===== src/rtl/switch_debouncer.sv =====
// Two-flop synchroniser plus four-state qualifier for a bouncy switch input.
// Emits a clean level, one-cycle rise/fall strobes and a wrapping press count.
module switch_debouncer #(
  parameter int DEBOUNCE_CYCLES = 1_000_000,
  parameter int PRESS_W         = 8
) (
  input  logic               CLOCK,
  input  logic               reset,
  input  logic               SW_IN,
  output logic               sw_level,
  output logic               sw_rise,
  output logic               sw_fall,
  output logic [PRESS_W-1:0] press_count
);

  localparam int CNT_W = $clog2(DEBOUNCE_CYCLES + 1);
  localparam logic [CNT_W-1:0] CNT_MAX = CNT_W'(DEBOUNCE_CYCLES - 1);

  typedef enum logic [1:0] {
    LOW,
    WAIT_HIGH,
    HIGH,
    WAIT_LOW
  } state_e;

  state_e state_q, state_d;

  logic               sync0_q, sync1_q;
  logic [CNT_W-1:0]   cnt_q, cnt_d;
  logic               level_q, level_d;
  logic               rise_q, rise_d;
  logic               fall_q, fall_d;
  logic [PRESS_W-1:0] press_q, press_d;

  logic s;
  logic cnt_done;

  assign s        = sync1_q;
  assign cnt_done = (cnt_q == CNT_MAX);

  always_ff @(posedge CLOCK) begin
    if (!reset) begin
      sync0_q <= 1'b0;
      sync1_q <= 1'b0;
    end else begin
      sync0_q <= SW_IN;
      sync1_q <= sync0_q;
    end
  end

  always_ff @(posedge CLOCK) begin
    if (!reset) begin
      state_q <= LOW;
      cnt_q   <= '0;
      level_q <= 1'b0;
      rise_q  <= 1'b0;
      fall_q  <= 1'b0;
      press_q <= '0;
    end else begin
      state_q <= state_d;
      cnt_q   <= cnt_d;
      level_q <= level_d;
      rise_q  <= rise_d;
      fall_q  <= fall_d;
      press_q <= press_d;
    end
  end

  // A reversal inside a WAIT state drops back to the settled state.
  always_comb begin
    state_d = state_q;
    unique case (state_q)
      LOW: begin
        if (s) state_d = WAIT_HIGH;
      end
      WAIT_HIGH: begin
        if (!s)           state_d = LOW;
        else if (cnt_done) state_d = HIGH;
      end
      HIGH: begin
        if (!s) state_d = WAIT_LOW;
      end
      WAIT_LOW: begin
        if (s)            state_d = HIGH;
        else if (cnt_done) state_d = LOW;
      end
    endcase
  end

  always_comb begin
    cnt_d   = cnt_q;
    level_d = level_q;
    rise_d  = 1'b0;
    fall_d  = 1'b0;
    press_d = press_q;
    unique case (state_q)
      LOW: begin
        if (s) cnt_d = '0;
      end
      WAIT_HIGH: begin
        if (!s) begin
          cnt_d = '0;
        end else if (cnt_done) begin
          level_d = 1'b1;
          rise_d  = 1'b1;
          press_d = press_q + PRESS_W'(1);
        end else begin
          cnt_d = cnt_q + CNT_W'(1);
        end
      end
      HIGH: begin
        if (!s) cnt_d = '0;
      end
      WAIT_LOW: begin
        if (s) begin
          cnt_d = '0;
        end else if (cnt_done) begin
          level_d = 1'b0;
          fall_d  = 1'b1;
        end else begin
          cnt_d = cnt_q + CNT_W'(1);
        end
      end
    endcase
  end

  assign sw_level    = level_q;
  assign sw_rise     = rise_q;
  assign sw_fall     = fall_q;
  assign press_count = press_q;

endmodule


===== config.mk =====
export PLATFORM = ihp-sg13g2
export DESIGN_NAME = switch_debouncer
export DESIGN_NICKNAME = d
export VERILOG_FILES = /design/src/rtl/switch_debouncer.sv
export SDC_FILE = /design/constraint.sdc
export NUM_CORES = 1
export LEC_CHECK = 0
export ABC_AREA = 1
export BUFFER_PORTS_ARGS = -buffer_cell sg13g2_buf_2
export CAP_MARGIN = 40
export CORE_MARGIN = 20
export CORE_UTILIZATION = 59
export DETAILED_ROUTE_END_ITERATION = 8
export GPL_TIMING_DRIVEN = 0
export PLACE_DENSITY = 0.81
export SYNTH_ARGS = -nofsm -noshare
export SYNTH_HDL_FRONTEND = slang
export SYNTH_SLANG_ARGS = --single-unit
export TNS_END_PERCENT = 5

===== constraint.sdc =====
create_clock -name CLOCK -period 1.7 [get_ports CLOCK]
set_input_delay 0.255 -clock CLOCK [delete_from_list [all_inputs] [get_ports CLOCK]]
set_output_delay 0.255 -clock CLOCK [all_outputs]
set_load 0.03 [all_outputs]

==> impl_metrics.json, run 1 <==
{
  "grt_pass1_wl_mm": 10.5,
  "antenna_found_initial": 0,
  "cp_cell_sequence": "nand3_1 -> nor3_2 -> nand4_1 -> nor3_2 -> nand4_1 -> nor3_2 -> nand4_1 -> buf_1 -> nand3_1 -> a21oi_1",
  "dpl_cell_area_um2": 3820,
  "power_switching_mw": 0.228,
  "gp_congestion": 0.483,
  "synth_compound_area_share_pct": 9.37,
  "p_per_area_nw_per_um2": 356,
  "synth_common_cells": "dfrbpq_1, inv_1, nand2_1, nor2_1",
  "synth_simple_gate_area_share_pct": 31.3,
  "hold_path.startpoint": "SW_IN",
  "cp-start-kind": "flip-flop",
  "metal2_length_mm": 3.70,
  "critical-path-top-delay-family": "simple AND/OR/NAND/NOR gates",
  "power.total_mw": 1.55,
  "yosys.cell_types.count": 27,
  "fin_crit_sh_pct": 105,
  "synth_xor_area_share_pct": 2.13,
  "rows": 19,
  "wl_per_cell_um": 20.0,
  "slowest_delay_ns": 0.23,
  "outcome": "finished, violations left",
  "endpoint_kind": "flip-flop",
  "portBuffers": 13,
  "rsz0062_at_grt": "yes",
  "grt_pass1_vias": 1796,
  "die_y_um": 116,
  "cp-startpoint": "cnt_q[2]",
  "dr_total_vias": 1905,
  "via_per_inst": 5.60,
  "crit_path_max_fanout": 4,
  "crit_arrival_ns": 1.88,
  "io-pin-count": 14,
  "yosysMostFrequentCell": "dfrbpq_1",
  "start_util_pct": 62.9,
  "drv_fanout": 0,
  "setup_viol": 4,
  "gr-total-overflow": 0,
  "violations": "setup timing",
  "power_frac_comb_pct": 2.5,
  "grt_start_max_net_pins": 9,
  "ys_ff_latch": 35,
  "die_w_um": 116,
  "fin_ws_ns": -0.0832,
  "yosysSeqAreaShare_pct": 50.4,
  "cts-root-buf": "buf_4",
  "max_freq_ghz": 0.561,
  "numCtsBuffers": 9,
  "synthTopCellsByArea": "dfrbpq_1, nand2_1, nor2_1",
  "drv_slew": 0,
  "first_iter_violations": 105,
  "layout-drive-gt1-share_pct": 18.5,
  "core_area_um2": 5410,
  "max-slew-margin-rel_pct": 90.6,
  "nets": 340,
  "crit_buf_inv": 1,
  "synth_top_area_share_pct": 50.4,
  "area_growth_pct": 28.0,
  "antenna_left": 0,
  "ys_warn_count": 1,
  "seqPwrFrac_pct": 71.9,
  "hold_buffers": 0,
  "finalInstanceArea_um2": 4360,
  "synth_comb_area_leader": "simple AND/OR/NAND/NOR gates",
  "vdd_ir_drop_max_mv": 2.69,
  "dp.final_hpwl_mm": 4.30,
  "metal4_length_um": 546,
  "nWellTaps": 0,
  "synth_ff_type": "dfrbpq_1",
  "drt_wl_total_mm": 6.81,
  "grt_usage_pct": 6.78,
  "firstDrtPassIters": 4,
  "drc": 0,
  "cts.reportedPaths.clkPinSlew_ns": 0.04,
  "synthMuxAreaShare_pct": 0,
  "worst_pin_slew_ns": 0.236,
  "p_clk_share_pct": 25.7,
  "r2r_start": "cnt_q[2]",
  "netlist.top_cell.by_area": "dfrbpq_1",
  "cellLeakagePower_nw": 84.6,
  "cap_violations": 0,
  "clk_latency_ns": 0.22,
  "clkSinkCount": 35,
  "netlist_area_um2": 3410,
  "route.metal3.wl_mm": 2.52,
  "cts_tree": "done",
  "tns_ns": -0.197,
  "p_int_mw": 1.32,
  "cts.path.max_buffers": 2,
  "finalClockSkew_ns": 0.00638,
  "swShare_pct": 14.7,
  "syn_inst": 227,
  "cts_max_level": 3,
  "critical_path_class": "flip-flop to flip-flop",
  "syn_avg_cell_area_um2": 15.0,
  "finalCriticalPeriod_ns": 1.78,
  "fin_hold_ws_ns": 0.199,
  "fp.dieArea_um2": 13500,
  "crit_required_ns": 1.80,
  "finalHoldViolCount": 0,
  "antenna_cells": 0,
  "fin_util_pct": 80.5,
  "hold_class": "input pin to flip-flop",
  "crit_slowest_cell": "nand4_1"
}
-- power by group through the flow --
| stage | clock network (mW) | logic, mW | registers, mW |
|---|---|---|---|
| 6_report | 0.399 | 0.0384 | 1.12 |
| 3_3_place_gp | 0 | 0.0313 | 1.13 |
| 3_5_place_dp | 0 | 0.0353 | 1.13 |
| 2_1_floorplan | 0 | 0.0222 | 1.13 |
| 4_1_cts | 0.406 | 0.0355 | 1.12 |
| 5_1_grt | 0.448 | 0.0438 | 1.11 |
-- routing by layer --
layer   GRT usage, %  vias to the layer above  share of wire, %
Metal1             -                      980                 -
Metal2          18.7                      829                54
Metal3          9.41                       91                37
Metal4         0.245                        5               8.0
Metal5             0                        -              0.66
-- registers in the layout, indices dropped and copies added (netlist names) --
signal       cells
sw_rise          1
press_count      8
sw_level         1
cnt_q           20
s                1
sw_fall          1
state_q          2
sync0_q          1
-- worst paths after layout --
kind                     to  slack, ns  cells past startpoint
setup / recovery  cnt_q[17]      -0.08                     10
hold / removal      sync0_q       0.20                      3
setup reg to reg  cnt_q[17]      -0.08                     10
hold reg to reg           s       0.26                      2
-- per-stage QoR --
stage               cells  worst slack [ns]
detailed placement    281           -0.0631
floorplan             261             0.198
global route          340            -0.212
global placement      274           -0.0351
CTS                   329           -0.0226
finish                340           -0.0832
-- worst min-delay path: stages --
cell     delay, ns
buf_2         0.06
nand2_1       0.04
inv_1         0.03
-- cell usage in the layout (no fill, tap or decap) --
cell type and n:
nor3_1 11, a221oi_1 2, inv_4 1, tiehi 35, nand2_2 5, nand4_1 7
xnor2_1 4, inv_2 2, a22oi_1 8, and4_1 1, nor3_2 6, and3_1 1
nor2_1 22, buf_4 10, dfrbpq_2 3, o21ai_1 3, nand3_1 18, dfrbpq_1 32
nand2b_1 1, a21oi_1 17, a21o_1 1, xor2_1 1, inv_1 33, buf_1 46
nor4_1 6, buf_2 24, nor2b_2 3, a21oi_2 1, nand2_1 28, nor2_2 7
nand2b_2 1
-- timing repair --
item / CTS / global route
pin swaps: 4 / 16
gates cloned: 0 / 0
setup endpoints to repair: 6 / 15
setup buffers: 34 / 17
resized for setup: 1 / 20
-- logic make-up (layout without fill, tap and decap cells) --
logic type      count (synthesis)  count (layout)
flops                          35              35
simple gates                  117             117
other cells                     1              35
buf+inv                        37             116
xor+xnor                        5               5
compound gates                 32              32
-- cell type report --
class,instances,area (µm²)
clock inverter,5,27.2
multi-input combinational,154,1480
sequential,35,1720
tie,35,254
buffer,6,50.8
inverter,31,178
fill,242,1050
clock buffer,9,131
timing repair buffer,65,515
Power figures use the tool's default switching activity.
==> run 2, diff against run 1 <==
--- a/config.mk
+++ b/config.mk
@@ -6,13 +6,15 @@
 export NUM_CORES = 1
 export LEC_CHECK = 0
 export ABC_AREA = 1
+export ABC_CLOCK_PERIOD_IN_PS = 1700
 export BUFFER_PORTS_ARGS = -buffer_cell sg13g2_buf_2
 export CAP_MARGIN = 40
+export CORE_ASPECT_RATIO = 0.5
 export CORE_MARGIN = 20
-export CORE_UTILIZATION = 59
+export CORE_UTILIZATION = 37
 export DETAILED_ROUTE_END_ITERATION = 8
 export GPL_TIMING_DRIVEN = 0
-export PLACE_DENSITY = 0.81
+export MAX_ROUTING_LAYER = Metal4
 export SYNTH_ARGS = -nofsm -noshare
 export SYNTH_HDL_FRONTEND = slang
 export SYNTH_SLANG_ARGS = --single-unit
==> impl_metrics.json, run 2 (synthesized netlist as in run 1, its figures left out) <==
{
  "grt_start_max_net_pins": 9,
  "p_int_mw": 1.33,
  "cp-start-kind": "flip-flop",
  "cts.path.max_buffers": 2,
  "finalClockSkew_ns": 0.00464,
  "max-slew-margin-rel_pct": 91.5,
  "hold_class": "input pin to flip-flop",
  "post-place-ws_ns": -0.102,
  "top_register": "cnt_q",
  "seqPwrFrac_pct": 71.8,
  "cts.reportedPaths.clkPinSlew_ns": 0.04,
  "cts_tree": "done",
  "finalHoldViolCount": 0,
  "power_switching_mw": 0.229,
  "area_growth_pct": 23.2,
  "power_frac_comb_pct": 2.4,
  "hold_buffers": 0,
  "wl_per_cell_um": 19.6,
  "gp_congestion": 0.596,
  "setup_viol": 4,
  "dr_total_vias": 1782,
  "endpoint_kind": "flip-flop",
  "portBuffers": 13,
  "critical_path_class": "flip-flop to flip-flop",
  "antenna_cells": 0,
  "die_w_um": 176,
  "first_iter_violations": 126,
  "final_common_cell": "tiehi",
  "largest_reg_flops": 20,
  "grt_pass1_vias": 1715,
  "finalCriticalPeriod_ns": 1.74,
  "nWellTaps": 0,
  "die_y_um": 108,
  "crit_arrival_ns": 1.85,
  "rows": 17,
  "fin_ws_ns": -0.0436,
  "clk_latency_ns": 0.22,
  "fin_crit_sh_pct": 103,
  "swShare_pct": 14.8,
  "dp.final_hpwl_mm": 4.47,
  "rsz0062_at_grt": "yes",
  "drv_fanout": 0,
  "antenna_left": 0,
  "mostFrequentLayoutCells": "tiehi, buf_1, inv_1, dfrbpq_1, nand2_1",
  "firstDrtPassIters": 4,
  "via_per_inst": 5.60,
  "layout-drive-gt1-share_pct": 18.6,
  "clkSinkCount": 35,
  "drt_wl_total_mm": 6.24,
  "fp.dieArea_um2": 18900,
  "max_freq_ghz": 0.574,
  "fin_hold_ws_ns": 0.177,
  "crit_required_ns": 1.81,
  "antenna_found_initial": 0,
  "grt_usage_pct": 6.57,
  "drc": 0,
  "outcome": "finished, violations left",
  "cellLeakagePower_nw": 295,
  "cts_max_level": 3,
  "start_util_pct": 39.2,
  "vdd_ir_drop_max_mv": 3.66,
  "p_per_area_nw_per_um2": 371,
  "drv_slew": 0,
  "numCtsBuffers": 9,
  "crit_path_max_fanout": 5,
  "nets": 318,
  "core_area_um2": 8700,
  "violations": "setup timing",
  "gr-total-overflow": 0,
  "io-pin-count": 14,
  "p_clk_share_pct": 25.8,
  "worst_pin_slew_ns": 0.213,
  "cap_violations": 0,
  "cts-root-buf": "buf_4",
  "grt_pass1_wl_mm": 9.95
}
run 2: layer usage:
layer | GRT usage, % | vias to the layer above | wire length, µm
Metal1 | - | 944 | -
Metal2 | 11.6 | 786 | 3250
Metal3 | 7.68 | 52 | 2720
Metal4 | 0 | 0 | 258
Metal5 | - | - | 0
run 2: final timing paths:
kind	from	to	slack, ns	depth (start not counted)
worst min-delay path	SW_IN	sync0_q	0.18	3
worst min register to register	sync0_q	s	0.26	2
worst max register to register	cnt_q[0]	cnt_q[19]	-0.04	13
worst max-delay path	cnt_q[0]	cnt_q[19]	-0.04	13
run 2: cell type report:
type | count | area [µm²]
buffer | 6 | 50.8
clock buffer | 9 | 131
clock inverter | 5 | 27.2
fill | 516 | 4500
inverter | 31 | 176
multi-input combinational | 154 | 1480
sequential | 35 | 1730
tie | 35 | 254
timing repair buffer | 43 | 345
run 2: stage by stage:
stage / area, µm² / TNS [ns] / instances / total power [mW] / util [%]
2_1_floorplan: 3650 / 0 / 261 / 1.15 / -
3_3_place_gp: 3770 / -0.0993 / 274 / 1.16 / 43.3
3_5_place_dp: 3820 / -0.220 / 281 / 1.16 / 43.9
4_1_cts: 4070 / -0.0279 / 306 / 1.57 / 46.8
5_1_grt: 4200 / -0.819 / 318 / 1.60 / 48.2
6_report: 4200 / -0.118 / 318 / 1.55 / 48.2
run 2: what timing repair did:
| action | 4_1_cts | 5_1_grt |
|---|---|---|
| setup buffers | 11 | 12 |
| setup endpoints to repair | 5 | 13 |
| gates resized for setup | 2 | 12 |
| pin swaps | 6 | 14 |
run 2: power by group through the flow:
stage	clock, mW	sequential, mW	combinational, mW
floorplan	0	1.13	0.0222
global placement	0	1.13	0.0313
detailed placement	0	1.13	0.0356
CTS	0.415	1.12	0.0357
global route	0.442	1.12	0.0427
finish	0.402	1.12	0.0370
run 2: critical path, stage by stage, from the launching register on:
cell      delay [ns]
dfrbpq_2        0.21
nand2_1         0.09
nor3_2          0.11
nand4_1         0.14
buf_2           0.13
nor3_2          0.12
nand3_1         0.20
nor3_2          0.12
nand3_1         0.15
nor3_1          0.11
nand3_1         0.09
nand2_1         0.05
nand2_1         0.05
nor2_1          0.06
==> run 3, diff against run 2 <==
--- a/config.mk
+++ b/config.mk
@@ -15,6 +15,7 @@
 export DETAILED_ROUTE_END_ITERATION = 8
 export GPL_TIMING_DRIVEN = 0
 export MAX_ROUTING_LAYER = Metal4
+export SETUP_SLACK_MARGIN = 0.4
 export SYNTH_ARGS = -nofsm -noshare
 export SYNTH_HDL_FRONTEND = slang
 export SYNTH_SLANG_ARGS = --single-unit
==> impl_metrics.json, run 3 (synthesized netlist as in run 1, its figures left out) <==
{
  "cp-start-kind": "flip-flop",
  "layout-drive-gt1-share_pct": 22.6,
  "critical-path-top-delay-family": "simple AND/OR/NAND/NOR gates",
  "fp.dieArea_um2": 18900,
  "first_iter_violations": 118,
  "crit_arrival_ns": 1.70,
  "slowest_delay_ns": 0.21,
  "finalHoldViolCount": 0,
  "finalCriticalPeriod_ns": 1.60,
  "place_inst": 281,
  "max-slew-margin-rel_pct": 93.1,
  "dr_total_vias": 1773,
  "power.total_mw": 1.55,
  "cap_violations": 0,
  "clk_latency_ns": 0.23,
  "finalClockSkew_ns": 0.00583,
  "finalNonFillerCells": 323,
  "clkSinkCount": 35,
  "cts_max_level": 3,
  "via_per_inst": 5.49,
  "setup_viol": 0,
  "dpl_cell_area_um2": 3820,
  "finalInstanceArea_um2": 4300,
  "nets": 323,
  "crit_buf_inv": 4,
  "grt_usage_pct": 6.85,
  "drt_wl_total_mm": 6.28,
  "vdd_ir_drop_max_mv": 2.62,
  "drv_slew": 0,
  "hold_buffers": 0,
  "antenna_left": 0,
  "route.metal3.wl_mm": 2.64,
  "cts_tree": "done",
  "rr_worst_depth": 12,
  "fin_hold_ws_ns": 0.172,
  "grt_pass1_wl_mm": 10.5,
  "grt_start_max_net_pins": 9,
  "io-pin-count": 14,
  "mostFrequentLayoutCells": "tiehi, inv_1, buf_1, dfrbpq_1, nand2_1",
  "antenna_cells": 0,
  "rows": 17,
  "r2r_start": "cnt_q[2]",
  "crit_required_ns": 1.79,
  "crit_slowest_cell": "dfrbpq_2",
  "cts.path.max_buffers": 2,
  "outcome": "finished clean",
  "multiInputGateArea_um2": 1520,
  "gr-total-overflow": 0,
  "nWellTaps": 0,
  "cp_cell_sequence": "nand3_1 -> nor3_2 -> nand4_1 -> nor3_2 -> nand4_1 -> buf_1 -> buf_1 -> buf_1 -> buf_2 -> nand2_1 -> nand3_1 -> a21oi_1",
  "wl_per_cell_um": 19.5,
  "largest_reg_flops": 20,
  "endpoint_kind": "flip-flop",
  "drv_fanout": 0,
  "p_per_area_nw_per_um2": 361,
  "reg2reg_slack_ns": 0.1,
  "drc": 0,
  "crit_path_end": "cnt_q[13]",
  "gp_congestion": 0.595,
  "fin_crit_sh_pct": 94.3,
  "grt_pass1_vias": 1811,
  "die_y_um": 108,
  "cts.reportedPaths.clkPinSlew_ns": 0.04,
  "crit_path_frequent_cell": "buf_1",
  "final_common_cell": "tiehi",
  "start_util_pct": 39.2,
  "metal2_length_mm": 3.43,
  "cp.depth": 12,
  "hold_class": "input pin to flip-flop",
  "portBuffers": 13,
  "seqCellArea_um2": 1730,
  "die_w_um": 176,
  "cellLeakagePower_nw": 288,
  "top_register": "cnt_q",
  "r2r_end": "cnt_q[13]",
  "fill_cells": 519,
  "metal4_length_um": 213,
  "fin_util_pct": 49.4,
  "max_freq_ghz": 0.624,
  "cts-root-buf": "buf_4",
  "core_area_um2": 8700,
  "rsz0062_at_grt": "yes",
  "antenna_found_initial": 0,
  "firstDrtPassIters": 4,
  "critical_path_class": "flip-flop to flip-flop",
  "cp-startpoint": "cnt_q[2]",
  "numCtsBuffers": 9,
  "area_growth_pct": 26.2,
  "dp.final_hpwl_mm": 4.48,
  "crit_path_max_fanout": 4,
  "worst_pin_slew_ns": 0.174
}
-- run 3: where the power goes --
part | internal, mW | total [mW] | switching [mW]
clock network | 0.202 | 0.397 | 0.194
logic | 0.00818 | 0.0378 | 0.0296
registers | 1.12 | 1.12 | 0.00121
-- run 3: worst min path at each step --
| stage | start | endpoint | slack (ns) | cells after the start |
|---|---|---|---|---|
| CTS | SW_IN | sync0_q | 0.16 | 3 |
| finish | SW_IN | sync0_q | 0.17 | 3 |
| global route | SW_IN | sync0_q | 0.14 | 3 |
| detailed placement | sync0_q | s | 0.26 | 2 |
| global placement | sync0_q | s | 0.25 | 2 |
| floorplan | sync0_q | s | 0.24 | 2 |
-- run 3: area by class of cell --
cell class / count / area share, %
inverter: 31 / 4.31
timing repair buffer: 48 / 9.29
sequential: 35 / 40.2
multi-input combinational: 154 / 35.4
tie: 35 / 5.91
clock inverter: 5 / 0.633
clock buffer: 9 / 3.04
buffer: 6 / 1.18
-- run 3: stage by stage --
step	setup slack [ns]	setup TNS [ns]
after global placement	-0.0350	-0.106
after floorplan	0.198	0
after detailed placement	-0.0746	-0.189
after global routing	-0.0377	-0.135
after CTS	0.0686	0
final	0.0963	0
-- run 3: per-layer routing --
| metal | GRT usage [%] | part of all wire (%) |
|---|---|---|
| Metal2 | 12.4 | 55 |
| Metal3 | 7.74 | 42 |
| Metal4 | 0.102 | 3.4 |
| Metal5 | - | 0 |
-- run 3: tightest hold or removal path, stage by stage --
cell and delay (ns):
buf_2 0.06, nand2_1 0.03, inv_1 0.02
-- run 3: timing repair --
| item | 4_1_cts | 5_1_grt |
|---|---|---|
| setup buffers | 21 | 7 |
| resized for setup | 8 | 23 |
| pin swaps | 11 | 19 |
| endpoints found under the setup margin | 28 | 31 |
| endpoints found under the hold margin | 0 | 0 |
